### config.mk
export PLATFORM = ihp-sg13g2
export DESIGN_NAME = intr_sequencer
export DESIGN_NICKNAME = d
export VERILOG_FILES = /design/src/rtl/intr_sequencer.sv
export SDC_FILE = /design/constraint.sdc
export NUM_CORES = 1
export LEC_CHECK = 0
export BUFFER_PORTS_ARGS = -buffer_cell sg13g2_buf_4
export CORE_MARGIN = 35
export CORE_UTILIZATION = 50
export DETAILED_ROUTE_END_ITERATION = 12
export GPL_TIMING_DRIVEN = 0
export HOLD_SLACK_MARGIN = 0.15
export PLACE_DENSITY = 0.82
export RECOVER_POWER = 100
export SLEW_MARGIN = 10
export SYNTH_ARGS = -nofsm -noshare
export SYNTH_HDL_FRONTEND = slang
export SYNTH_SLANG_ARGS = --single-unit
### constraint.sdc
create_clock -name clk -period 2.71 [get_ports clk]
set_input_delay 0.4065 -clock clk [delete_from_list [all_inputs] [get_ports clk]]
set_output_delay 0.4065 -clock clk [all_outputs]
set_load 0.05 [all_outputs]
### src/rtl/intr_sequencer.sv
// intr_sequencer: fixed-priority interrupt initiator that drives the register file's save/restore pulses and the fetch redirect.
// Define INTC_EDGE_DETECT_EN to latch rising request edges; the default build runs in level mode.
module intr_sequencer #(
    parameter int          NUM_IRQ    = 4,
    parameter logic [31:0] VEC_BASE   = 32'h0000_0100,
    parameter int unsigned VEC_STRIDE = 32'd4
) (
    input  logic               clk,
    input  logic               rst_n,
    input  logic [NUM_IRQ-1:0] irq_in,
    input  logic [NUM_IRQ-1:0] irq_mask,
    input  logic               ex_valid,
    input  logic [31:0]        pc_EX,
    input  logic [1:0]         flags,
    input  logic               iret_ex,
    output logic               interrupt,
    output logic               Iret,
    output logic               flush,
    output logic               redirect_valid,
    output logic [31:0]        redirect_pc,
    output logic               in_service,
    output logic [2:0]         active_id
);

    localparam logic [2:0] ST_IDLE    = 3'd0;
    localparam logic [2:0] ST_SAVE    = 3'd1;
    localparam logic [2:0] ST_VECTOR  = 3'd2;
    localparam logic [2:0] ST_SERVICE = 3'd3;
    localparam logic [2:0] ST_RETURN  = 3'd4;

    logic [2:0]         r_state;
    logic [2:0]         w_next;
    logic [31:0]        r_epc;
    logic [31:0]        w_vec_pc;
    logic [NUM_IRQ-1:0] w_pending;
    logic [NUM_IRQ-1:0] w_eligible;
    logic [NUM_IRQ-1:0] w_one;
    logic [NUM_IRQ-1:0] w_lowest;
    logic [2:0]         w_winner;
    logic               w_take;
    logic               w_unused;

    // Flags travel straight to the register file; this block only sequences the pulses.
    assign w_unused = ^flags;

`ifdef INTC_EDGE_DETECT_EN
    logic [NUM_IRQ-1:0] r_irq_q;
    logic [NUM_IRQ-1:0] r_pending;
    logic [NUM_IRQ-1:0] w_clr;

    assign w_clr     = w_take ? w_lowest : {NUM_IRQ{1'b0}};
    assign w_pending = r_pending;

    // Latch rising request edges; a fresh edge outranks the clear of the bit being taken.
    always_ff @(posedge clk) begin
        if (!rst_n) begin
            r_irq_q   <= {NUM_IRQ{1'b0}};
            r_pending <= {NUM_IRQ{1'b0}};
        end else begin
            r_irq_q   <= irq_in;
            r_pending <= (r_pending & ~w_clr) | (irq_in & ~r_irq_q);
        end
    end
`else
    assign w_pending = irq_in;
`endif

    // Isolate the lowest eligible request (two's-complement trick) and encode its index.
    always_comb begin
        w_eligible = w_pending & ~irq_mask;
        w_one      = {NUM_IRQ{1'b0}};
        w_one[0]   = 1'b1;
        w_lowest   = w_eligible & (~w_eligible + w_one);
        w_winner   = 3'd0;
        for (int i = 0; i < NUM_IRQ; i++) begin
            w_winner = w_winner | (w_lowest[i] ? i[2:0] : 3'd0);
        end
    end

    // Next-state logic of the save / vector / service / return sequence.
    always_comb begin
        w_next = ST_IDLE;
        case (r_state)
            ST_IDLE: begin
                if ((w_eligible != {NUM_IRQ{1'b0}}) && ex_valid) begin
                    w_next = ST_SAVE;
                end else begin
                    w_next = ST_IDLE;
                end
            end
            ST_SAVE:    w_next = ST_VECTOR;
            ST_VECTOR:  w_next = ST_SERVICE;
            ST_SERVICE: begin
                if (iret_ex) begin
                    w_next = ST_RETURN;
                end else begin
                    w_next = ST_SERVICE;
                end
            end
            ST_RETURN:  w_next = ST_IDLE;
            default:    w_next = ST_IDLE;
        endcase
    end

    assign w_take   = (r_state == ST_IDLE) && (w_next == ST_SAVE);
    assign w_vec_pc = VEC_BASE + ({29'd0, active_id} * VEC_STRIDE);

    // Outputs are decoded from the next state so every pulse is a clean register output.
    always_ff @(posedge clk) begin
        if (!rst_n) begin
            r_state        <= ST_IDLE;
            r_epc          <= 32'd0;
            interrupt      <= 1'b0;
            Iret           <= 1'b0;
            flush          <= 1'b0;
            redirect_valid <= 1'b0;
            redirect_pc    <= 32'd0;
            in_service     <= 1'b0;
            active_id      <= 3'd0;
        end else begin
            r_state        <= w_next;
            interrupt      <= (w_next == ST_SAVE);
            Iret           <= (w_next == ST_RETURN);
            flush          <= (w_next == ST_SAVE) || (w_next == ST_RETURN);
            redirect_valid <= (w_next == ST_VECTOR) || (w_next == ST_RETURN);
            in_service     <= (w_next == ST_VECTOR) || (w_next == ST_SERVICE) ||
                              (w_next == ST_RETURN);
            if (w_take) begin
                r_epc     <= pc_EX;
                active_id <= w_winner;
            end else begin
                r_epc     <= r_epc;
                active_id <= active_id;
            end
            case (w_next)
                ST_VECTOR: redirect_pc <= w_vec_pc;
                ST_RETURN: redirect_pc <= r_epc;
                default:   redirect_pc <= 32'd0;
            endcase
        end
    end

endmodule
======== Word level (Yosys, flattened, before mapping) ========
Cells that the tools add are included.
cells by class
  multiplexer cells ....................... 7
  div/mod/pow operators ................... 0
  bitwise gates (word level) .............. 6
  magnitude comparators ................... 0
  reduce and logical (&&, ||, !) cells .... 8
  equality and inequality tests ........... 7
  shift-type cells ........................ 0
  multiply operators ...................... 0
  add/sub/neg operators ................... 2
operators by type and width
  operator                number
  $pmux W32 S2            1
  $eq A3 B2 Y1 const B    4
  $pmux W3 S4             1
  $add A9 B5 Y10 const A  1
  $and A4 B4 Y4           2
  $not A4 Y4              2
  $eq A3 B1 Y1 const B    2
  $add A4 B1 Y4 const B   1
  $logic_or A1 B1 Y1      4
  $mux W2                 2
  $reduce_bool A4 Y1      1
  $eq A3 B3 Y1 const B    1
  $logic_not A3 Y1        1
  $mux W3                 1
  $logic_and A1 B1 Y1     2
  $mux W1                 2
  $or A1 B2 Y2            1
  $or A2 B2 Y2            1
word-level totals
  RAM bits ................................ 0
  memory bits (read-only) ................. 0
  logic and storage cells ................. 39
  output and inout port bits .............. 40
  register bits ........................... 75
  latch bits .............................. 0
  memories ................................ 0

======== Depth between registers and ports, before layout ========
Gate-level depths: netlist of run 1.
  depth in word-level cells ............... 9
  depth in mapped cells ................... 6
  mapped depth without buffers ............ 4

======== Worst setup path after synthesis of run 1 ========
Ideal clock, no wire load.
  path kind ............................... input-to-reg
  start point ............................. in irq_mask[3]
  end point ............................... reg r_epc[10]
  setup slack ............................. 1.501 ns
  cell stages on the path ................. 5
  arrival time ............................ 1.087 ns
  cells stage by stage .................... nand2b_1 nor2b_1 a21oi_2 buf_8 mux2_1
on the way
  longest elaborated chain between the ends .. 8
RTL lines
  item                  line  RTL
  from (decl)           11    input logic [NUM_IRQ-1:0] irq_mask,
  $not A4 Y4            70    w_eligible = w_pending & ~irq_mask;
  $and A4 B4 Y4         70
  $reduce_bool A4 Y1    85    if ((w_eligible != {NUM_IRQ{1'b0}}) && ex_valid) begin
  $logic_and A1 B1 Y1   85
  $mux W1               85
  $pmux W3 S4           83    case (r_state)
  $eq A3 B1 Y1          105   assign w_take = (r_state == ST_IDLE) && (w_next == ST_SAVE);
  $logic_and A1 B1 Y1   105
  to (signal assigned)  129   r_epc <= pc_EX;
  to (signal assigned)  132   r_epc <= r_epc;
  to (decl)             33    logic [31:0] r_epc;
No other way between the ends.
A chain may end at the register's enable or synchronous reset.

======== Worst setup path in the final report of run 1 ========
  start point ............................. reg r_state[1]
  end point ............................... reg r_epc[8]
on the way
  longest elaborated chain between the ends .. 4
  elaborated cells between the ends (all ways) .. 7
  classes of those cells .................. eq/ne (4); mux (1); reduce/logical (2)
RTL lines
  item                                        line  RTL
  from (decl)                                 31    logic [2:0] r_state;
  from (signal assigned)                      121   r_state <= w_next;
  $eq A3 B2 Y1, or another cell as far along  83
  $pmux W3 S4                                 83
  $eq A3 B1 Y1                                105
  $logic_and A1 B1 Y1 *                       105
Mark *: on every way between the ends. The rest lies on a longest branch, timed or not.

==> run summary, run 1 <==
GRT Util Overall: 0.0509
Failing checks: max-fanout violations
Cell taking the most area after synthesis: dfrbpq_1
N_taps: 0
Metal4 WL post-DR: 116 um
Outcome: finished, violations left
# rows: 27
Share of cells above drive strength 1: 0.143
CTS H-tree lvls: 4
Post-layout util: 0.695
Antenna diodes: 0
RSZ-0062 raised after global routing: no
DRC violations left: 0
Routed Metal2 length: 6490 um
Die area: 0.0309 mm2
DR pass1 iterations: 4
Yosys top cell area share: 0.638
Hold buffer count at cts: 0
Crit Path Class: register to register
Port-buffer cells: 81
Die width: 176 um
Slew HR: 0.899
Sequential element share of the synthesized area: 0.638
TritonCTS buffer count: 17
Worst Tran Pin Value: 0.252 ns
CP Data Required Time: 2.92 ns
First-pass GRT wire length: 16,800 um
Mapped Cells: 258
Post-synth cell types: 22
Worst vdd ir: 5040 uV
Post-layout minimum cycle time: 1.92 ns
CTS max path bufs: 2
Power, Total: 2.45 mW
Placer congestion estimate: 0.529
Setup TNS: 0 ns
Number of max-cap violations: 0
Sinks on Clock Net: 73
Post-synthesis xor/xnor area fraction: 0
CTS tree: built
Layout area overhead: 33.7%
Arr. time, crit path: 2.13 ns
Syn Area/Cell: 21.7 um2
Max-fanout violation count: 1
Setup bufs post-CTS: 0
Resized Gates After CTS: 0
Chip height: 176 um
Mux share of post-synthesis cell area: 0.108
Hold slack: 0.264 ns
Pin count of the biggest net entering global routing: 17
Clock Skew: 0.00605 ns
Metal3 wire len: 4670 um
Largest family of logic cells by synthesized area: simple AND/OR/NAND/NOR gates
Wirelength per Cell: 25.1 um
Static leakage: 246 nW
Remaining global-route overflow: 0
Final setup vio count: 0
CP max FO: 8
DP HPWL: 9330 um
Netlist Area Pre-Place: 0.00560 mm2
Compound-Gate Fraction of Synth Area: 0.0201
Dpl ws: 1.06 ns
Clk pin slew, worst setup/hold paths: 0.03 ns
Worst skew pair latency: 0.33 ns
Setup ws final: 0.790 ns
Crit path launch type: register
Fillers: 536
Power per standard cell area: 328 mW/mm2
Final wirelength: 11,300 um
Initial antenna violation count: 0
Vias: 2,082
Clock tree root driver cell: buf_4
Crit end category: register
Post-synthesis register bit count: 73
Via density: 4.64
Crit share post-route: 0.708
Routed Antenna Nets: 0
Ports: 86
Vias in the first global route: 2,204
Initial DRC count: 81
Peak Freq: 521 MHz
Core area: 0.0108 mm2
Simple-Gate Fraction of Synth Area: 0.196
Ys Warns: 1
Final Hold Fails: 0
Starting Density: 0.520
Final Max Slew Viols: 0
NumNets Final: 490
Synth area leaders: dfrbpq_1 (64%), and2_1 (16%), mux2_1 (9.4%)
Worst min-delay path class: register to register
==> synth_stat cells (all sizes together) <==
library cell and instances:
and2 96, dfrbpq 73, mux2 33, buf 16, a21oi 7, nand2b 7
nor2 5, inv 3, nand3 3, nand3b 3, a21o 2, nand2 2
nor2b 2, o21ai 2, and3 1, nor4 1, tiehi 1, tielo 1
==> area by class of cell <==
| cell class | count | area, um2 | area share |
|---|---|---|---|
| clock buffer | 17 | 392 | 0.0523 |
| timing repair buffer | 95 | 994 | 0.133 |
| multi-input combinational | 164 | 1810 | 0.242 |
| clock inverter | 7 | 38.1 | 0.00509 |
| inverter | 3 | 16.3 | 0.00218 |
| tie | 74 | 537 | 0.0717 |
| sequential | 73 | 3580 | 0.477 |
| buffer | 16 | 125 | 0.0167 |
==> cells by family (layout without fill, tap and decap cells) <==
logic type             after synthesis  after routing
DFF                                 73             73
muxes                               33             33
buffers and inverters               19            138
other                                2             74
and+or+nand+nor                    120            120
AOI/OAI and AO/OA                   11             11
==> placed cells by master (no fill, tap or decap), types with 2 or more instances in the layout <==
cell type   n
buf_1      68
dfrbpq_1   73
nand2_1     2
nor2b_1     2
inv_1      10
nand3_1     3
a21o_1      2
and2_1     96
nand3b_1    3
o21ai_1     2
buf_4      43
a21oi_1     6
buf_8      16
mux2_1     29
mux2_2      4
tiehi      73
nand2b_1    7
nor2_1      5
==> power by group <==
part | internal [mW] | total, mW | switching, mW
Clock | 0.452 | 0.735 | 0.283
Sequential | 1.52 | 1.53 | 0.0140
Combinational | 0.0987 | 0.184 | 0.0851
Total | 2.07 | 2.45 | 0.382
==> final timing paths <==
check / to / cells after the start / slack [ns] / start
worst min register to register: redirect_pc[18]$_SDFF_PN0_ / 1 / 0.26 / r_epc[18]$_SDFFE_PN0P_
worst min-delay path: redirect_pc[18]$_SDFF_PN0_ / 1 / 0.26 / r_epc[18]$_SDFFE_PN0P_
worst max-delay path: r_epc[8]$_SDFFE_PN0P_ / 8 / 0.79 / r_state[1]$_SDFF_PN0_
worst max register to register: r_epc[8]$_SDFFE_PN0P_ / 8 / 0.79 / r_state[1]$_SDFF_PN0_
==> through the flow <==
| step | cell area (um2) | cells |
|---|---|---|
| final | 7490 | 449 |
| after global routing | 7490 | 449 |
| after CTS | 7830 | 449 |
| after detailed placement | 7400 | 425 |
| after global placement | 7300 | 411 |
| after floorplan | 6130 | 330 |
==> state kept, by name, indices dropped and copies added (netlist names) <==
register / cells
r_epc: 32
redirect_pc: 32
active_id: 2
r_state: 2
Iret: 1
flush: 1
in_service: 1
interrupt: 1
redirect_valid: 1
==> layer usage <==
metal,GRT usage,share of wire,vias up
Metal3,0.0776,0.41,14
Metal1,-,-,1191
Metal4,0,0.010,0
Metal2,0.131,0.58,877
Metal5,0,0,-
==> worst max-delay path, stage by stage, from the launching register on <==
cell and delay, ns:
dfrbpq_1 0.16, dlygate4sd3_1 0.39, buf_1 0.15, nor2_1 0.10, nand3b_1 0.17, a21oi_2 0.21
buf_1 0.17, buf_1 0.24, mux2_1 0.22
(Power assumes the default switching activity.)
==> run 2: changes to the inputs <==
==> constraint.sdc (replaced) <==
create_clock -name clk -period 1.85 [get_ports clk]
set_input_delay 0.2775 -clock clk [delete_from_list [all_inputs] [get_ports clk]]
set_output_delay 0.2775 -clock clk [all_outputs]
set_load 0.05 [all_outputs]
==> run 2 against run 1 <==
The run still ends with max-fanout violations unresolved. Register-to-register slack got worse by 0.54 ns. Cell area increased by 0.31%. Non-clock buffer count rose by 1. Die area stayed put. Clock-buffer cell count stayed put. Total power increased by 47%. Clock power is 47% higher. Flip-flop and latch count is the same. Fmax is 20% higher. Critical path depth did not move. Combinational power is 48% higher.
==> run summary, run 2 (synthesis results as in run 1) <==
N_taps: 0 (unchanged)
First-pass GRT wire length: 16,900 um (+0.47%)
Setup bufs post-CTS: 0 (unchanged)
DR pass1 iterations: 4 (unchanged)
Placer congestion estimate: 0.529 (unchanged)
Crit share post-route: 0.866 (+0.157)
Placed Instances: 425 (unchanged)
Wirelength per Cell: 25.2 um (+0.37%)
Most frequent cells in the layout: and2_1 (96), dfrbpq_1 (73), tiehi (73)
Vias: 2,086 (+0.19%)
Core area: 0.0108 mm2 (unchanged)
Reg power frac: 0.625 (about the same)
Peak Freq: 624 MHz (+20%)
Critical Path Stages: 8 (unchanged)
Hold path cells: 5 (+4)
Share of cells above drive strength 1: 0.144 (+0.00191)
Metal4 Track Usage GR: 0 (unchanged)
Final instance area: 0.00751 mm2 (+0.31%)
Hold slack: 0.190 ns (-0.0742 ns)
Antenna diodes: 0 (unchanged)
Worst Tran Pin Value: 0.252 ns (unchanged)
Layout area overhead: 34.1%
Cell Int Power: 3.04 mW (+47%)
Post-layout minimum cycle time: 1.60 ns (-0.318 ns)
Cells along the critical path: buf_8, buf_1, nor2_1, nand3b_1, a21oi_2, buf_1, buf_1, mux2_1
Combinational fraction of design power: 0.076 (about the same)
Crit end category: register
Via density: 4.64 (about the same)
Worst skew pair latency: 0.33 ns (about the same)
CP Data Required Time: 2.06 ns (-0.86 ns)
TritonCTS buffer count: 17 (unchanged)
Most common cell after layout, fill and taps aside: and2_1
Die area: 0.0309 mm2 (unchanged)
Clock tree root driver cell: buf_4
Sw frac: 0.156 (+0.000291)
# rows: 27 (unchanged)
CTS max path bufs: 2 (unchanged)
Metal2 usage: 0.133 (+0.00127)
Crit path launch type: register
R2R cell count: 8 (unchanged)
HP Start: ex_valid
Number of max-cap violations: 0 (unchanged)
Slew HR: 0.899 (unchanged)
GRT Util Overall: 0.0511 (+0.000282)
Remaining global-route overflow: 0 (unchanged)
Reg-to-Reg End: r_epc[8]$_SDFFE_PN0P_
Initial antenna violation count: 0 (unchanged)
Failing checks: max-fanout violations
FF-to-FF Start: r_state[1]$_SDFF_PN0_
Static leakage: 245 nW (-0.50%)
Port-buffer cells: 81 (unchanged)
GR Layer Usage Metal3: 0.0776 (unchanged)
Arr. time, crit path: 1.81 ns (-0.32 ns)
DRC violations left: 0 (unchanged)
Fin cells: 450 (+0.22%)
Switching pwr: 0.562 mW (+47%)
CTS H-tree lvls: 4 (unchanged)
Sinks on Clock Net: 73 (unchanged)
DP HPWL: 9330 um (unchanged)
Ports: 86 (unchanged)
Initial DRC count: 72 (-11%)
Worst vdd ir: 7380 uV (+46%)
Setup TNS: 0 ns (unchanged)
Crit path max-delay cell type: buf_1
WP buf/inv: 4 (unchanged)
Final Max Slew Viols: 0 (unchanged)
Crit Path Class: register to register
Starting Density: 0.520 (unchanged)
Placement Cell Area: 0.00740 mm2 (unchanged)
Crit-path max cell delay: 0.24 ns (-0.15 ns)
Clock share of power: 0.300 (about the same)
Hold endpoint: active_id[1]$_SDFFE_PN0P_
Reg2reg setup slack: 0.25 ns (-0.54 ns)
Crit-path most repeated cell: buf_1
Clock Skew: 0.00601 ns (-0.0000396 ns)
Die width: 176 um (unchanged)
Worst min-delay path class: input port to register
Chip height: 176 um (unchanged)
Outcome: finished, violations left
Final wirelength: 11,300 um (+0.59%)
Max-fanout violation count: 1 (unchanged)
NumNets Final: 491 (+0.20%)
Pin count of the biggest net entering global routing: 17 (unchanged)
Metal4 WL post-DR: 116 um (unchanged)
Fillers: 537 (+0.19%)
CTS tree: built
RSZ-0062 raised after global routing: no
Top Usage Layer GRT: Metal2
Routed Antenna Nets: 0 (unchanged)
Routed Metal2 length: 6550 um (+0.91%)
Metal3 wire len: 4680 um (+0.15%)
CP max FO: 8 (unchanged)
Top Registers: r_epc (32), redirect_pc (32)
Final Hold Fails: 0 (unchanged)
Final setup vio count: 0 (unchanged)
Vias in the first global route: 2,210 (+0.27%)
Power per standard cell area: 479 mW/mm2 (+46%)
Clk pin slew, worst setup/hold paths: 0.03 ns (about the same)
Worst path top cell family by delay: buffers and inverters
Post-layout util: 0.697 (+0.00219)
[run 2: cell count changes in the layout (fill, tap and decap cells not counted)]
| cell | change |
|---|---|
| buf_8 | +1 |
[run 2: routing by layer]
layer | share of wire | vias to the layer above
Metal1 | - | 1192
Metal2 | 0.58 | 880
Metal3 | 0.41 | 14
Metal4 | 0.010 | 0
Metal5 | 0 | -
[run 2: worst max-delay path by stage]
stage,startpoint,end,slack (ns)
final,r_state[1]$_SDFF_PN0_,r_epc[8]$_SDFFE_PN0P_,0.25
after global routing,r_state[1]$_SDFF_PN0_,r_epc[8]$_SDFFE_PN0P_,0.1
after CTS,r_state[1]$_SDFF_PN0_,r_epc[8]$_SDFFE_PN0P_,0.24
after detailed placement,r_state[1]$_SDFF_PN0_,r_epc[8]$_SDFFE_PN0P_,0.26
after global placement,irq_in[2],r_epc[3]$_SDFFE_PN0P_,0.60
after floorplan,Iret$_SDFF_PN0_,r_epc[10]$_SDFFE_PN0P_,0.73
[run 2: metrics by stage]
stage,power [mW],setup WS (ns)
after floorplan,2.46,0.725
after CTS,3.65,0.245
after global placement,2.55,0.596
after global routing,3.72,0.0982
after detailed placement,2.56,0.260
final,3.60,0.248
[run 2: layout make-up]
cell class,instances,area [um2],share of cell area
clock buffers,17,392,0.0522
multi-input cells,164,1810,0.241
tie cells,74,537,0.0715
flip-flops and latches,73,3580,0.476
clock inverters,7,38.1,0.00507
plain buffers,16,132,0.0176
repair buffers,96,1010,0.135
inverters,3,16.3,0.00217
[run 2: worst reg2reg max path: cells and delay by family (launching register included)]
kind / cells / stage delay (ns)
mux: 1 / 0.22
simple gates: 2 / 0.28
buf+inv: 4 / 0.61
flops: 1 / 0.18
compound gates: 1 / 0.20
[run 2: power groups by stage]
stage / registers [mW] / clock network, mW / logic [mW]
after detailed placement: 2.27 / 0 / 0.293
final: 2.25 / 1.08 / 0.273
after CTS: 2.25 / 1.10 / 0.296
after global routing: 2.25 / 1.17 / 0.299
after global placement: 2.27 / 0 / 0.280
after floorplan: 2.28 / 0 / 0.173
[run 2: repair_timing]
| action | in CTS | in global routing |
|---|---|---|
| hold buffers | 1 | 0 |
| resized for setup | 0 | 0 |
| endpoints found under the hold margin | 4 | 0 |
==> run 3: changes to the inputs <==
==> constraint.sdc (replaced) <==
create_clock -name clk -period 1.6 [get_ports clk]
set_input_delay 0.24 -clock clk [delete_from_list [all_inputs] [get_ports clk]]
set_output_delay 0.24 -clock clk [all_outputs]
set_load 0.05 [all_outputs]
==> run 3 against run 2 <==
The run still ends with max-fanout violations unresolved. Clock-buffer cell count unchanged. Flip-flop and latch count unchanged. Non-clock buffer count grew 15. Global-route usage about the same. Clock skew is 0.0019 ns lower. Wire length is 4.6% higher. First-iteration DRC count up 1.4%. Combinational power up 33%. Clock power up 16%. Final cell count increased by 3.3%. Register-to-register slack got worse by 0.13 ns. Via count rose by 3.3%. Critical endpoint unchanged. Largest power group unchanged.
==> run summary, run 3 (synthesis results as in run 1) <==
GRT Util Overall: 0.0515 (+0.000376)
Static leakage: 236 nW (-3.8%)
Via density: 4.63 (about the same)
Die area: 0.0309 mm2 (unchanged)
Worst skew pair latency: 0.33 ns (about the same)
DP HPWL: 9330 um (unchanged)
Crit end category: register
Crit Path Class: register to register
Final Hold Fails: 0 (unchanged)
Worst Tran Pin Value: 0.254 ns (+0.00228 ns)
Worst path top cell family by delay: buffers and inverters
R2R cell count: 9 (+1)
Initial DRC count: 73 (+1.4%)
CTS max path bufs: 2 (unchanged)
Arr. time, crit path: 1.70 ns (-0.11 ns)
Crit-path most repeated cell: buf_8
Crit path launch type: register
Worst min-delay path class: input port to register
Most common cell after layout, fill and taps aside: and2_1
Final setup vio count: 0 (unchanged)
Failing checks: max-fanout violations
DR pass1 iterations: 6 (+2)
WP buf/inv: 5 (+1)
DRC violations left: 0 (unchanged)
# rows: 27 (unchanged)
Slew HR: 0.899 (-0.000910)
Chip height: 176 um (unchanged)
CP Data Required Time: 1.81 ns (-0.25 ns)
Hold path cells: 3 (-2)
NumNets Final: 506 (+3.1%)
Peak Freq: 673 MHz (+7.8%)
CTS H-tree lvls: 4 (unchanged)
RSZ-0062 raised after global routing: no
Antenna diodes: 0 (unchanged)
Pin count of the biggest net entering global routing: 17 (unchanged)
Clk pin slew, worst setup/hold paths: 0.03 ns (about the same)
Clock Skew: 0.00411 ns (-0.00190 ns)
First-pass GRT wire length: 17,000 um (+0.81%)
Sinks on Clock Net: 73 (unchanged)
Wirelength per Cell: 25.5 um (+1.2%)
Routed Antenna Nets: 0 (unchanged)
Max-fanout violation count: 1 (unchanged)
Top Registers: r_epc (32), redirect_pc (32)
Remaining global-route overflow: 0 (unchanged)
Hold slack: 0.161 ns (-0.0282 ns)
Placed Instances: 425 (unchanged)
CTS tree: built
Final Max Slew Viols: 0 (unchanged)
Post-layout minimum cycle time: 1.49 ns (-0.116 ns)
Worst vdd ir: 6050 uV (-18%)
Port-buffer cells: 81 (unchanged)
Cells along the critical path: buf_8, buf_1, nor2_2, nand3b_1, a21oi_2, buf_8, buf_8, buf_1, mux2_1
Crit share post-route: 0.929 (+0.0631)
Final wirelength: 11,900 um (+4.6%)
Number of max-cap violations: 0 (unchanged)
Share of cells above drive strength 1: 0.151 (+0.00609)
N_taps: 0 (unchanged)
Vias in the first global route: 2,231 (+0.95%)
Layout area overhead: 39.4%
Post-layout util: 0.725 (+0.0274)
Fillers: 510 (-5.0%)
Fin cells: 465 (+3.3%)
Most frequent cells in the layout: and2_1 (96), dfrbpq_1 (73), tiehi (73)
Vias: 2,155 (+3.3%)
Clock tree root driver cell: buf_4
Critical Path Stages: 9 (+1)
Setup TNS: 0 ns (unchanged)
Initial antenna violation count: 0 (unchanged)
Crit-path max cell delay: 0.22 ns (-0.02 ns)
Outcome: finished, violations left
Placer congestion estimate: 0.529 (unchanged)
Ports: 86 (unchanged)
Crit path max-delay cell type: mux2_1
TritonCTS buffer count: 17 (unchanged)
Core area: 0.0108 mm2 (unchanged)
CP max FO: 8 (unchanged)
Power per standard cell area: 539 mW/mm2 (+13%)
Die width: 176 um (unchanged)
Starting Density: 0.520 (unchanged)
run 3: layout make-up:
type,count,area [um2],share of cell area
Timing Repair Buffer,111,1250,0.161
Inverter,3,16.3,0.00209
Multi-Input combinational cell,164,1810,0.232
Sequential cell,73,3580,0.458
Clock inverter,7,38.1,0.00488
Clock buffer,17,392,0.0502
Tie cell,74,537,0.0688
Buffer,16,181,0.0232
run 3: final timing paths:
check	startpoint	end	slack (ns)
min	pc_EX[29]	r_epc[29]$_SDFFE_PN0P_	0.16
max reg2reg	r_state[1]$_SDFF_PN0_	r_epc[8]$_SDFFE_PN0P_	0.11
min reg2reg	r_epc[18]$_SDFFE_PN0P_	redirect_pc[18]$_SDFF_PN0_	0.26
max	r_state[1]$_SDFF_PN0_	r_epc[8]$_SDFFE_PN0P_	0.11
run 3: stage by stage:
| step | power [mW] | worst slack (ns) | cell area, um2 |
|---|---|---|---|
| 2_1_floorplan | 2.84 | 0.475 | 6130 |
| 3_5_place_dp | 2.97 | 0.00976 | 7400 |
| 5_1_grt | 4.34 | 0.00179 | 7810 |
| 3_3_place_gp | 2.95 | 0.383 | 7300 |
| 6_report | 4.21 | 0.114 | 7810 |
| 4_1_cts | 4.23 | 0.137 | 7910 |
run 3: routing by layer:
metal,track usage,up-vias,wire [um]
Metal5,0,-,0
Metal4,0,0,32
Metal3,0.0775,8,4850
Metal2,0.134,923,6980
Metal1,-,1224,-
run 3: what timing repair did:
action	CTS	global route
setup buffers	2	0
gates resized for setup	0	0
hold buffers	3	11
hold endpoints to repair	6	11
setup endpoints to repair	3	0
run 3: power by group:
group	switching, mW	internal, mW
clock network	0.483	0.766
logic	0.154	0.208
registers	0.0256	2.58
total	0.663	3.55
run 3: worst min-delay path, cell delays in order:
cell	delay (ns)
buf_4	0.06
and2_1	0.06
mux2_1	0.10
